`src/rtl/vdp_pkg.sv`:
```
// Shared types and constants for the VDP port controller: memory targets,
// command codes and the write-FIFO entry layout.
package vdp_pkg;

  typedef enum logic [1:0] {
    NONE  = 2'b00,
    VRAM  = 2'b01,
    CRAM  = 2'b10,
    VSRAM = 2'b11
  } vdp_target_t;

  localparam logic [3:0] CODE_VRAM_WR  = 4'b0001;
  localparam logic [3:0] CODE_CRAM_WR  = 4'b0011;
  localparam logic [3:0] CODE_VSRAM_WR = 4'b0101;

  localparam logic [4:0] AUTO_INC_REG = 5'd15;

  typedef struct packed {
    vdp_target_t target;
    logic [15:0] addr;
    logic [15:0] data;
  } vdp_entry_t;

  // Only the low four code bits select a write target; reads and DMA codes map to NONE.
  function automatic vdp_target_t decode_target(input logic [3:0] code);
    vdp_target_t tgt;
    case (code)
      CODE_VRAM_WR:  tgt = VRAM;
      CODE_CRAM_WR:  tgt = CRAM;
      CODE_VSRAM_WR: tgt = VSRAM;
      default:       tgt = NONE;
    endcase
    return tgt;
  endfunction

endpackage

```
`src/rtl/vdp_wr_fifo.sv`:
```
// Synchronous FIFO of VDP write entries with registered full/empty flags.
// A push while full is accepted only when a pop happens in the same cycle.
module vdp_wr_fifo
  import vdp_pkg::*;
#(
  parameter int FIFO_DEPTH = 4
) (
  input  logic                          clk,
  input  logic                          rst,
  input  logic                          push,
  input  vdp_entry_t                    push_data,
  input  logic                          pop,
  output vdp_entry_t                    head,
  output logic                          full,
  output logic                          empty,
  output logic [$clog2(FIFO_DEPTH):0]   count
);

  localparam int PTR_W = $clog2(FIFO_DEPTH);
  localparam logic [PTR_W:0] FULL_CNT = (PTR_W + 1)'(FIFO_DEPTH);

  vdp_entry_t       mem [FIFO_DEPTH];
  logic [PTR_W-1:0] wr_ptr;
  logic [PTR_W-1:0] rd_ptr;
  logic [PTR_W:0]   count_next;
  logic             do_push;
  logic             do_pop;

  assign do_pop  = pop && !empty;
  assign do_push = push && (!full || do_pop);
  assign head    = mem[rd_ptr];

  always_comb begin
    count_next = count;
    if (do_push && !do_pop) begin
      count_next = count + 1'b1;
    end else if (!do_push && do_pop) begin
      count_next = count - 1'b1;
    end
  end

  always_ff @(posedge clk) begin
    if (rst) begin
      wr_ptr <= '0;
      rd_ptr <= '0;
      count  <= '0;
      full   <= 1'b0;
      empty  <= 1'b1;
    end else begin
      if (do_push) begin
        wr_ptr <= wr_ptr + 1'b1;
      end
      if (do_pop) begin
        rd_ptr <= rd_ptr + 1'b1;
      end
      count <= count_next;
      full  <= (count_next == FULL_CNT);
      empty <= (count_next == '0);
    end
  end

  // Storage carries no reset; stale slots are never visible because empty gates the head.
  always_ff @(posedge clk) begin
    if (do_push) begin
      mem[wr_ptr] <= push_data;
    end
  end

endmodule

```
`src/rtl/vdp_port_ctrl.sv`:
```
// VDP data/control port front end: decodes control words into register writes
// or address/code commands and queues data writes towards VRAM/CRAM/VSRAM.
module vdp_port_ctrl
  import vdp_pkg::*;
#(
  parameter int FIFO_DEPTH = 4,
  parameter int ADDR_W     = 16,
  parameter int NUM_REGS   = 24
) (
  input  logic              clk,
  input  logic              rst,
  input  logic              data_wr,
  input  logic              ctrl_wr,
  input  logic [15:0]       wdata,
  output logic              reg_we,
  output logic [4:0]        reg_idx,
  output logic [7:0]        reg_val,
  output logic              mem_req,
  output logic [1:0]        mem_target,
  output logic [ADDR_W-1:0] mem_addr,
  output logic [15:0]       mem_data,
  input  logic              mem_ack,
  output logic              fifo_empty,
  output logic              fifo_full,
  output logic              ovf_err
);

  // Handshake: mem_req is high whenever the FIFO holds an entry; the head
  // fields stay stable until a cycle with mem_req && mem_ack pops it.

  logic [5:0]   code;
  logic [15:0]  addr;
  logic         pending;
  logic [7:0]   auto_inc;

  vdp_target_t  data_tgt;
  vdp_entry_t   push_data;
  vdp_entry_t   head;
  logic         push;
  logic         pop;
  logic         is_reg_wr;
  logic         reg_idx_ok;
  logic         overflow;
  logic [$clog2(FIFO_DEPTH):0] fifo_count;

  assign data_tgt   = decode_target(code[3:0]);
  assign is_reg_wr  = ctrl_wr && !pending && (wdata[15:14] == 2'b10);
  assign reg_idx_ok = (int'(wdata[12:8]) < NUM_REGS);
  assign push       = data_wr && (data_tgt != NONE);
  assign pop        = mem_ack && !fifo_empty;
  assign overflow   = push && fifo_full && !pop;

  always_comb begin
    push_data        = '0;
    push_data.target = data_tgt;
    push_data.addr   = addr;
    push_data.data   = wdata;
  end

  vdp_wr_fifo #(
    .FIFO_DEPTH (FIFO_DEPTH)
  ) u_fifo (
    .clk       (clk),
    .rst       (rst),
    .push      (push),
    .push_data (push_data),
    .pop       (pop),
    .head      (head),
    .full      (fifo_full),
    .empty     (fifo_empty),
    .count     (fifo_count)
  );

  assign mem_req    = !fifo_empty;
  assign mem_target = fifo_empty ? 2'b00 : head.target;
  assign mem_addr   = fifo_empty ? '0 : head.addr[ADDR_W-1:0];
  assign mem_data   = fifo_empty ? 16'h0000 : head.data;

  // Control effects are written after data effects so they win on a shared cycle.
  always_ff @(posedge clk) begin
    if (rst) begin
      code     <= '0;
      addr     <= '0;
      pending  <= 1'b0;
      auto_inc <= '0;
      ovf_err  <= 1'b0;
      reg_we   <= 1'b0;
      reg_idx  <= '0;
      reg_val  <= '0;
    end else begin
      reg_we <= 1'b0;
      if (data_wr) begin
        pending <= 1'b0;
        addr    <= addr + {8'h00, auto_inc};
        if (overflow) begin
          ovf_err <= 1'b1;
        end
      end
      if (ctrl_wr) begin
        if (is_reg_wr) begin
          if (reg_idx_ok) begin
            reg_we  <= 1'b1;
            reg_idx <= wdata[12:8];
            reg_val <= wdata[7:0];
          end
          if (wdata[12:8] == AUTO_INC_REG) begin
            auto_inc <= wdata[7:0];
          end
        end else if (!pending) begin
          code[1:0]  <= wdata[15:14];
          addr[13:0] <= wdata[13:0];
          pending    <= 1'b1;
        end else begin
          code[5:2]   <= wdata[7:4];
          addr[15:14] <= wdata[1:0];
          pending     <= 1'b0;
        end
      end
    end
  end

  logic unused_ok;
  assign unused_ok = ^{fifo_count, code[5:4]};

endmodule

```
`config.mk`:
```
export PLATFORM = asap7
export DESIGN_NAME = vdp_port_ctrl
export DESIGN_NICKNAME = d
export VERILOG_FILES = /design/src/rtl/vdp_pkg.sv /design/src/rtl/vdp_wr_fifo.sv /design/src/rtl/vdp_port_ctrl.sv
export SDC_FILE = /design/constraint.sdc
export NUM_CORES = 1
export LEC_CHECK = 0
export ABC_AREA = 1
export BUFFER_PORTS_ARGS = -buffer_cell BUFx4_ASAP7_75t_R
export CORE_UTILIZATION = 40
export CORNER = TC
export DETAILED_ROUTE_END_ITERATION = 16
export SLEW_MARGIN = 40
export SYNTH_ARGS = -nofsm -noshare
export SYNTH_HDL_FRONTEND = slang
export SYNTH_SLANG_ARGS = --single-unit
export TNS_END_PERCENT = 50
```
`constraint.sdc`:
```
# times in ps, capacitances in fF
create_clock -name clk -period 360 [get_ports clk]
set_input_delay 18 -clock clk [delete_from_list [all_inputs] [get_ports clk]]
set_output_delay 18 -clock clk [all_outputs]
set_load 2 [all_outputs]
```
Word level (Yosys, flattened, before mapping)
Memory sizes are Yosys's and may differ from the RTL's. A register that Yosys moved wholly into a read port is not among the register bits.
Cells that the tools add are included.

cells by class
  add/subtract/negate cells = 5
  bitwise operators = 3
  muxes and demuxes = 20
  reduce and logical (&&, ||, !) cells = 25
  magnitude comparators = 1
  equal/unequal tests = 6

operator list
  kind                 number
  $mux 16              5
  $add 16x8->16        1
  $mux 14              1
  $reduce_and 3->1     4
  $logic_and 1x1->1    10
  $mux 2               4
  $mux 1               7
  $logic_not 1->1      6
  $mux 3               2
  $pmux 2 s3           1
  $eq 5x4->1 const B   1
  $lt 5x5->1 const B   1
  $add 2x1->2 const B  2
  $eq 4x1->1 const B   1
  $eq 4x2->1 const B   1
  $eq 4x3->1 const B   1
  $add 3x1->3 const B  1
  $eq 3x3->1 const B   1
  $logic_not 3->1      1
  $not 1->1            3
  $reduce_or 3->1      1
  $sub 3x1->3 const B  1
  $eq 2x2->1 const B   1
  $reduce_and 2->1     1
  2 further kinds      2

word-level totals
  RAM bits = 136
  memories kept = 1
  input bits = 21
  register bits = 53

memory list
  memory      depth  bits a word  read ports  clocked after Yosys merged registers in  write ports  RTL line           text
  u_fifo.mem  4      34           1           1                                        1            vdp_wr_fifo.sv:22  vdp_entry_t mem [FIFO_DEPTH];

Longest topological paths before layout
Gate-level depths: netlist of the first run.

  depth in word-level cells = 10
  gate-level depth with buffers = 11

Cells and area by module
A second synthesis of the first run with hierarchy kept.

unflattened totals
  cells, all modules = 1,277
  area, all modules = 151.588 µm²

by module, submodules not included
  module         area an instance (µm²)  instances  cells an instance  sequential area each (µm²)
  vdp_wr_fifo    105.559                 1          870                42.865
  vdp_port_ctrl  46.029                  1          407                12.830

Worst setup path after synthesis of the first run
Ideal clock, no wire load.

  kind = flip-flop to flip-flop
  from = register addr[1]
  to = register addr[8]
  required time = 341.4 ps
  library setup time = 18.6 ps
  buffers on the path = 0
  setup slack = 75.6 ps
  arrival = 265.8 ps
  stages on the path, launching flop included = 9
  cells stage by stage = DFFHQNx1 > INVx1 > FAx1 > INVx1 > NAND3x1 > AOI21x1 > OAI21x1 > XOR2x2 > OA21x2

on the way
  cells in the longest elaborated chain, start to end = 5

ends and longest elaborated chain
  item                      RTL line              text
  start: declaration        vdp_port_ctrl.sv:32   logic [15:0] addr;
  start signal: assignment  vdp_port_ctrl.sv:94   addr <= addr + {8'h00, auto_inc};
  start signal: assignment  vdp_port_ctrl.sv:111  addr[13:0] <= wdata[13:0];
  $add 16x8->16 (*)         vdp_port_ctrl.sv:94
  $mux 16 (*)               vdp_port_ctrl.sv:92   if (data_wr) begin
  $mux 14                   vdp_port_ctrl.sv:109  end else if (!pending) begin
  $mux 16                   vdp_port_ctrl.sv:100  if (is_reg_wr) begin
  $mux 16 (*)               vdp_port_ctrl.sv:99   if (ctrl_wr) begin

Every way passes the cells marked *; elsewhere a longest branch is shown, timed or not.
A chain may end at the register's enable or synchronous reset.

==> results.sh, run 1 <==
export IMPL_synth_area_um2=136
export IMPL_io_pins=73
export IMPL_yosysUniqueCellTypes=29
export IMPL_dr_first_iter_drc_count=157
export IMPL_finalCriticalPeriod_ps=372
export IMPL_io_buffers=72
export IMPL_placedCellCount=1200
export IMPL_violations="negative setup slack"
export IMPL_rsz0062_at_grt="yes"
export IMPL_p_total_mw=1.97
export IMPL_insertion_delay_ps=87
export IMPL_slew_viol_final=0
export IMPL_hold_violations=0
export IMPL_synth_nets=1068
export IMPL_start_util_pct=40.3
export IMPL_grt_first_pass_wirelength_um=4390
export IMPL_worstHoldPathType="in2reg"
export IMPL_setup_violations=15
export IMPL_cts_tree="done"
export IMPL_arrival_ps=354
export IMPL_clkTransAtPathRegs_ps=19
export IMPL_power_density_nw_per_um2=13000
export IMPL_die_area_um2=418
export IMPL_ys_flop_type="DFFHQNx1"
export IMPL_nNetsFinal=1157
export IMPL_cts_max_level=4
export IMPL_grt_total_usage_pct=8.50
export IMPL_numCtsBuffers=17
export IMPL_fp_coreArea_um2=338
export IMPL_multi_input_area_um2=68.0
export IMPL_clock_path_buffers=2
export IMPL_synth_seq_cells=191
export IMPL_regArea_um2=55.7
export IMPL_final_antenna_net_count=0
export IMPL_layout_setup_ws_ps=-12.1
export IMPL_root_buffer="BUFx4"
export IMPL_dr_pass1_iters=3
export IMPL_hold_worst_slack_ps=5.31
export IMPL_tightest_slew_ps=161
export IMPL_startpoint_type="flip-flop"
export IMPL_dpl_hpwl_um=1820
export IMPL_cp_required_ps=342
export IMPL_dieHeight_um=20.5
export IMPL_vias_per_cell=7.08
export IMPL_rows=68
export IMPL_irDropWorstVdd_mv=4.25
export IMPL_drive_gt1_share_pct=28.8
export IMPL_p_leak_nw=145
export IMPL_maxCapViolCount=0
export IMPL_outcome="finished with violations"
export IMPL_tns_ps=-105
export IMPL_cts_sink_count=191
export IMPL_yosysSeqAreaShare_pct=40.9
export IMPL_area_growth_pct=10.9
export IMPL_final_cells=1284
export IMPL_min_period_over_period_pct=103
export IMPL_dieWidth_um=20.5
export IMPL_yosysWarnings=1
export IMPL_wl_per_cell_um=2.23
export IMPL_nFillCells=1733
export IMPL_syn_avg_cell_area_um2=0.130
export IMPL_grt_pass1_vias=8405
export IMPL_slew_headroom_pct=49.7
export IMPL_num_vias=9086
export IMPL_critical_path_class="reg2out"
export IMPL_drcViolationCount=0
export IMPL_num_antenna_cells=0
export IMPL_routed_wl_um=2860
export IMPL_clock_fmax_mhz=2690
export IMPL_skew_ps=6.72
export IMPL_crit_fanout=68
export IMPL_grt_max_degree=70
export IMPL_synthArstFlopShare_pct=0
export IMPL_final_core_util_pct=44.7
export IMPL_postCtsSetupBuffers=0
export IMPL_syn_inst=1046
export IMPL_endpoint_kind="output port"
export IMPL_globalplace_congestion=0.549
export IMPL_overflow=0
-- cell families after synthesis --
group | Yosys count | share of synthesized area [%]
simple gates | 252 | 16.6
fa+ha+maj | 1 | 0.150
flops | 191 | 40.9
compound gates | 435 | 31.4
buf+inv | 152 | 9.15
xor+xnor | 15 | 1.77
-- per-stage QoR --
step	setup WS (ps)	area (µm²)
after floorplan	75.6	136
after global placement	58.6	141
after detailed placement	57.9	141
after CTS	7.66	150
after global routing	-18.1	151
final	-12.1	151
-- critical path: stages (launching register included) --
cell	delay [ps]
DFFHQNx2	75
BUFx12f	31
AO21x1	47
AO21x1	25
AOI21x1	13
BUFx4	29
-- sequential cells by signal, summed over array words and instances (netlist names), named ones only --
name           flops
u_fifo.count       3
auto_inc           8
reg_val            8
u_fifo.mem       136
reg_idx            5
addr              16
u_fifo.empty       1
pending            1
u_fifo.wr_ptr      2
reg_we             1
code               4
u_fifo.rd_ptr      2
u_fifo.full        1
ovf_err            1
-- synth_stat cells (all sizes together) (11+ instances only) --
library cell	instances	area, µm²
AND2	13	1.14
DFFHQN	191	55.7
AND3	19	1.66
INV	79	3.48
BUF	73	8.98
OAI21	29	3.38
NAND2	37	3.24
NOR2	165	14.4
OA21	48	4.90
AO21	283	25.6
XOR2	11	1.76
AOI21	63	7.35
-- power breakdown --
| part | total, mW | internal [mW] | switching (mW) |
|---|---|---|---|
| Sequential | 0.850 | 0.786 | 0.0640 |
| Combinational | 0.580 | 0.305 | 0.276 |
| Clock | 0.539 | 0.307 | 0.232 |
-- per-layer routing --
metal	routed length, µm	vias to the layer above	global-route usage, %
M7	0	-	0
M6	0	0	0
M5	69	0	2.06
M4	220	64	2.16
M3	1290	371	16.1
M2	1280	4995	21.2
M1	-	3656	-
-- area by class of cell --
type / instances / share of cell area [%]
sequential: 191 / 36.9
clock inverter: 4 / 0.251
clock buffer: 28 / 3.53
tap: 136 / 2.63
timing repair buffer: 143 / 9.31
inverter: 79 / 2.36
multi-input combinational: 703 / 45.0
-- path summary, 6_finish.rpt --
check	slack, ps	depth (start not counted)	start	endpoint
max	-12	5	flip-flop	mem_data[1]
min	5	5	ctrl_wr	addr[15]
max reg2reg	41	7	code[2]	u_fifo.mem[3][29]
min reg2reg	63	2	addr[15]	addr[15]
-- cells in the final DEF, fill, tap and decap left out, drive strengths merged --
master  Yosys  layout
OA21       48      48
AND3       19      19
XNOR2       4       4
NAND3       4       4
AOI21      63      63
OR2         4       4
OAI22       1       1
AO21      283     283
OAI21      29      29
OA211       9       9
XOR2       11      11
DFFHQN    191     191
AND5        2       2
AND2       13      13
AOI22       1       1
INV        79      83
FA          1       1
AO22        1       1
NOR3        2       2
BUF        73     171
OR3         6       6
NOR2      165     165
NAND2      37      37
-- repair_timing --
item,4_1_cts,5_1_grt
pin swaps,0,1
gates resized for setup,1,9
endpoints found under the setup margin,8,18
hold buffers,46,6
endpoints found under the hold margin,113,6
No activity file was read; power rests on OpenSTA's default activity.
==> run 2: changes to the inputs <==
--- a/config.mk
+++ b/config.mk
@@ -7,8 +7,10 @@
 export LEC_CHECK = 0
 export ABC_AREA = 1
 export BUFFER_PORTS_ARGS = -buffer_cell BUFx4_ASAP7_75t_R
+export CAP_MARGIN = 20
 export CORE_UTILIZATION = 40
 export CORNER = TC
+export CTS_BUF_LIST = BUFx4_ASAP7_75t_R
 export DETAILED_ROUTE_END_ITERATION = 16
 export SLEW_MARGIN = 40
 export SYNTH_ARGS = -nofsm -noshare
==> run 2 against run 1 <==
Net effect: the run now ends clean; clock skew decreased by 0.18 ps; clock-buffer cell count decreased by 8; critical path depth unchanged; first-iteration DRC count decreased by 20%.
==> results.sh, run 2 (synthesis gave the netlist of run 1 again) <==
export IMPL_largest_register_ff_count=136
export IMPL_numCtsBuffers=17
export IMPL_min_period_over_period_pct=97.9
export IMPL_power_density_nw_per_um2=11800
export IMPL_regArea_um2=55.7
export IMPL_dieWidth_um=20.5
export IMPL_postCtsSetupBuffers=0
export IMPL_start_util_pct=40.3
export IMPL_dr_pass1_iters=3
export IMPL_drcViolationCount=0
export IMPL_endpoint_kind="output port"
export IMPL_grt_pass1_vias=8381
export IMPL_cts_tree="done"
export IMPL_wl_per_cell_um=2.21
export IMPL_final_cell_mix="AO21x1, DFFHQNx1, NOR2x1"
export IMPL_root_buffer="BUFx4"
export IMPL_fp_coreArea_um2=338
export IMPL_num_antenna_cells=0
export IMPL_tightest_slew_ps=152
export IMPL_startpoint_type="flip-flop"
export IMPL_endpoint="mem_addr[9]"
export IMPL_p_leak_nw=139
export IMPL_maxCapViolCount=0
export IMPL_r2r_start="code[1]"
export IMPL_clock_fmax_mhz=2840
export IMPL_insertion_delay_ps=80
export IMPL_skew_ps=6.54
export IMPL_cp_required_ps=342
export IMPL_timing_rr_end="u_fifo.mem[3][29]"
export IMPL_slew_headroom_pct=52.4
export IMPL_dieHeight_um=20.5
export IMPL_fin_area_um2=148
export IMPL_top_register="u_fifo.mem"
export IMPL_route_m3_wl_um=1280
export IMPL_dpl_hpwl_um=1820
export IMPL_arrival_ps=334
export IMPL_routed_wl_um=2830
export IMPL_grt_first_pass_wirelength_um=4370
export IMPL_layout_setup_ws_ps=7.68
export IMPL_slew_viol_final=0
export IMPL_num_vias=9093
export IMPL_wl_m2_um=1270
export IMPL_nNetsFinal=1154
export IMPL_hold_worst_slack_ps=10.2
export IMPL_outcome="finished clean"
export IMPL_cts_max_level=4
export IMPL_mostFrequentLayoutCell="AO21x1"
export IMPL_grt_total_usage_pct=8.45
export IMPL_place_ws_ps=57.9
export IMPL_setup_violations=0
export IMPL_nFillCells=1750
export IMPL_rsz0062_at_grt="yes"
export IMPL_hold_violations=0
export IMPL_finalCriticalPeriod_ps=352
export IMPL_wl_m4_um=220
export IMPL_globalplace_congestion=0.549
export IMPL_place_area_um2=141
export IMPL_overflow=0
export IMPL_irDropWorstVdd_mv=3.40
export IMPL_io_pins=73
export IMPL_cts_sink_count=191
export IMPL_rows=68
export IMPL_vias_per_cell=7.10
export IMPL_reg2reg_setup_slack_ps=40
export IMPL_final_antenna_net_count=0
export IMPL_crit_fanout=68
export IMPL_clkTransAtPathRegs_ps=28
export IMPL_area_growth_pct=8.52
export IMPL_critical_path_class="reg2out"
export IMPL_worstHoldPathType="in2reg"
export IMPL_grt_max_degree=70
export IMPL_die_area_um2=418
export IMPL_multi_input_area_um2=68.0
export IMPL_reg2reg_depth=7
export IMPL_drive_gt1_share_pct=28.6
export IMPL_io_buffers=72
export IMPL_dr_first_iter_drc_count=125
export IMPL_clock_path_buffers=2
export IMPL_top_regs="u_fifo.mem: 136 flops, addr: 16 flops"
[run 2: cell count changes in the layout (fill, tap and decap cells not counted), moves of 2 or more]
cell     before  now
INVx4         0    3
BUFx2        55   49
BUFx4f        5    1
INVx2         3    9
BUFx10       20    3
BUFx4        73   92
BUFx24        3    1
BUFx12f       2    0
[run 2: cell type report]
class	count	area share, %
Multi-Input combinational cell	703	46.0
Clock inverter	12	0.612
Tap cell	136	2.68
Sequential cell	191	37.7
Timing Repair Buffer	140	9.20
Clock buffer	20	1.38
Inverter	79	2.40
[run 2: through the flow]
| step | setup TNS [ps] | cells | total power, mW | utilization, % |
|---|---|---|---|---|
| after floorplan | 0 | 1046 | 1.32 | - |
| after global placement | 0 | 1200 | 1.44 | 41.8 |
| after detailed placement | 0 | 1200 | 1.44 | 41.8 |
| after CTS | 0 | 1273 | 1.76 | 43.5 |
| after global routing | -7.78 | 1281 | 1.81 | 43.7 |
| final | 0 | 1281 | 1.75 | 43.7 |
[run 2: worst min-delay path by stage]
| stage | depth (start not counted) | end | from | slack (ps) |
|---|---|---|---|---|
| floorplan | 2 | addr[10] | wdata[10] | 25 |
| global placement | 2 | addr[7] | rst | 52 |
| global route | 4 | reg_idx[3] | wdata[11] | 0.1 |
| finish | 5 | pending | data_wr | 10 |
| CTS | 5 | pending | ctrl_wr | 0.3 |
| detailed placement | 2 | addr[7] | rst | 51 |
[run 2: where the power goes]
| part | total [mW] | internal (mW) | switching, mW |
|---|---|---|---|
| Sequential | 0.844 | 0.781 | 0.0635 |
| Combinational | 0.576 | 0.301 | 0.275 |
| Clock | 0.330 | 0.112 | 0.218 |
[run 2: worst max-delay path, cell delays in order, from the launching register on]
cell and delay [ps]:
DFFHQNx2 72, BUFx10 37, AO21x1 40, AO21x1 24
AOI21x1 14, BUFx4 33
[run 2: repair_timing]
item                       CTS  global route
hold buffers                41             8
hold endpoints to repair   113             8
resized for setup            1             4
setup endpoints to repair    1            17
[run 2: layer usage]
metal	vias up	GRT usage [%]	part of all wire, %
M6	0	0	0
M7	-	0	0
M5	0	1.79	2.3
M2	5011	21.1	45
M4	67	2.43	7.8
M3	365	16.0	45
M1	3650	-	-
==> run 3: changes to the inputs <==
--- a/config.mk
+++ b/config.mk
@@ -8,7 +8,7 @@
 export ABC_AREA = 1
 export BUFFER_PORTS_ARGS = -buffer_cell BUFx4_ASAP7_75t_R
 export CAP_MARGIN = 20
-export CORE_UTILIZATION = 40
+export CORE_UTILIZATION = 25
 export CORNER = TC
 export CTS_BUF_LIST = BUFx4_ASAP7_75t_R
 export DETAILED_ROUTE_END_ITERATION = 16
==> run 3 against run 2 <==
Net effect: via count rose by 1.6%; sequential power barely moved; critical path type is now reg2reg; global-route usage fell by 2.5 points; highest routed layer unchanged.
==> results.sh, run 3 (synthesis gave the netlist of run 1 again) <==
export IMPL_outcome="finished clean"
export IMPL_p_comb_share_pct=32.1
export IMPL_clkTransAtPathRegs_ps=34
export IMPL_setup_violations=0
export IMPL_globalplace_congestion=0.553
export IMPL_rows=86
export IMPL_irDropWorstVdd_mv=2.93
export IMPL_slew_headroom_pct=52.9
export IMPL_num_antenna_cells=0
export IMPL_nFillCells=2374
export IMPL_layout_setup_ws_ps=10.5
export IMPL_start_util_pct=25.2
export IMPL_cts_tree="done"
export IMPL_clkPwrFrac_pct=21.6
export IMPL_largest_register_ff_count=136
export IMPL_drive_gt1_share_pct=29.3
export IMPL_die_area_um2=642
export IMPL_finalCriticalPeriod_ps=350
export IMPL_fp_coreArea_um2=540
export IMPL_grt_total_usage_pct=5.93
export IMPL_p_total_mw=1.82
export IMPL_hold_violations=0
export IMPL_vias_per_cell=6.96
export IMPL_dr_first_iter_drc_count=125
export IMPL_overflow=0
export IMPL_grt_first_pass_wirelength_um=4740
export IMPL_worstHoldPathType="in2reg"
export IMPL_reg2reg_setup_slack_ps=10
export IMPL_cp_required_ps=439
export IMPL_skew_ps=7.66
export IMPL_holdCritStartpoint="ctrl_wr"
export IMPL_top_register="u_fifo.mem"
export IMPL_swShare_pct=34.0
export IMPL_crit_fanout=50
export IMPL_r2r_start="code[1]"
export IMPL_area_growth_pct=11.3
export IMPL_io_pins=73
export IMPL_startpoint_type="flip-flop"
export IMPL_routed_wl_um=3140
export IMPL_arrival_ps=428
export IMPL_clock_path_buffers=2
export IMPL_reg2reg_depth=8
export IMPL_power_frac_seq_pct=46.3
export IMPL_nNetsFinal=1163
export IMPL_endpoint_kind="flip-flop"
export IMPL_min_path_cells=5
export IMPL_min_period_over_period_pct=97.1
export IMPL_rsz0062_at_grt="no"
export IMPL_final_antenna_net_count=0
export IMPL_critical_path_class="reg2reg"
export IMPL_power_switching_uw=620
export IMPL_p_leak_nw=141
export IMPL_final_cell_mix="AO21x1, DFFHQNx1, NOR2x1"
export IMPL_timing_rr_end="u_fifo.mem[1][4]"
export IMPL_top_regs="u_fifo.mem: 136 flops, addr: 16 flops"
export IMPL_grt_pass1_vias=8371
export IMPL_tightest_slew_ps=151
export IMPL_cts_max_level=4
export IMPL_mostFrequentLayoutCell="AO21x1"
export IMPL_dieHeight_um=25.3
export IMPL_dr_pass1_iters=4
export IMPL_num_vias=9234
export IMPL_power_density_nw_per_um2=12000
export IMPL_io_buffers=72
export IMPL_dpl_hpwl_um=2040
export IMPL_maxCapViolCount=0
export IMPL_place_ws_ps=54.5
export IMPL_whs_endpoint="addr[15]"
export IMPL_intPower_mw=1.20
export IMPL_tns_ps=0
export IMPL_wl_per_cell_um=2.37
export IMPL_drcViolationCount=0
export IMPL_grt_max_degree=70
export IMPL_numCtsBuffers=17
export IMPL_root_buffer="BUFx4"
export IMPL_dieWidth_um=25.3
export IMPL_slew_viol_final=0
export IMPL_cts_sink_count=191
export IMPL_insertion_delay_ps=84
export IMPL_clock_fmax_mhz=2860
-- run 3: cell types whose count changed in the layout (fill, tap and decap cells not counted), moves of 2 or more --
cell          change
BUFx2             +5
BUFx3             +3
BUFx4             -3
BUFx6f            +2
CKINVDCx6p67      +2
INVx2             -4
INVx4             -2
INVx8             +3
-- run 3: final cells by class --
type | count | area [µm²] | area share [%]
clock buffer | 17 | 1.74 | 1.14
clock inverter | 15 | 3.19 | 2.11
inverter | 79 | 3.54 | 2.34
multi-input combinational | 703 | 68.0 | 44.9
sequential | 191 | 55.7 | 36.8
tap | 172 | 5.02 | 3.31
timing repair buffer | 149 | 14.3 | 9.45
-- run 3: how the worst max path moves through the flow --
stage                       endpoint  cells after the start  startpoint  slack (ps)
finish              u_fifo.mem[1][4]                      8     code[1]          10
global placement            addr[10]                     10     addr[1]          59
detailed placement          addr[10]                     10     addr[1]          55
CTS                      mem_addr[9]                      5   flip-flop           8
global route             mem_addr[7]                      6   flip-flop         0.5
floorplan                    addr[8]                      8     addr[1]          76
-- run 3: worst max-delay path, cell delays in order, from the launching register on --
cell and delay [ps]:
DFFHQNx1 65, INVx1 20, AO21x2 38, NOR3x2 26, AND3x1 35, BUFx10 30
BUFx24 32, NOR2x1 25, AO21x1 26
-- run 3: power by group through the flow --
stage	clock (mW)	sequential [mW]	combinational, mW
2_1_floorplan	0	0.866	0.450
3_3_place_gp	0	0.871	0.577
3_5_place_dp	0	0.872	0.579
4_1_cts	0.399	0.844	0.591
5_1_grt	0.417	0.849	0.621
6_report	0.394	0.843	0.586
-- run 3: layer usage --
metal  share of wire [%]  track usage [%]  routed length (µm)  vias up
M5                   1.5            0.947                  48        0
M6                     0                0                   0        0
M2                    45             14.9                1400     5079
M1                     -                -                   -     3668
M4                   8.6             1.94                 269       56
M7                     0                0                   0        -
M3                    45             11.1                1420      431
-- run 3: through the flow --
stage / instance area [µm²] / hold WS, ps / utilization, % / std cells
6_report: 152 / 6.96 / 28.0 / 1326
5_1_grt: 152 / 1.55 / 28.0 / 1326
4_1_cts: 150 / 0.121 / 27.8 / 1318
3_5_place_dp: 142 / 48.1 / 26.3 / 1239
3_3_place_gp: 142 / 48.0 / 26.3 / 1239
2_1_floorplan: 136 / 25.1 / - / 1046
-- run 3: repair_timing --
action,CTS,global route
hold buffers,47,7
hold endpoints to repair,110,11
setup buffers,0,0
gates resized for setup,3,4
setup endpoints to repair,17,21
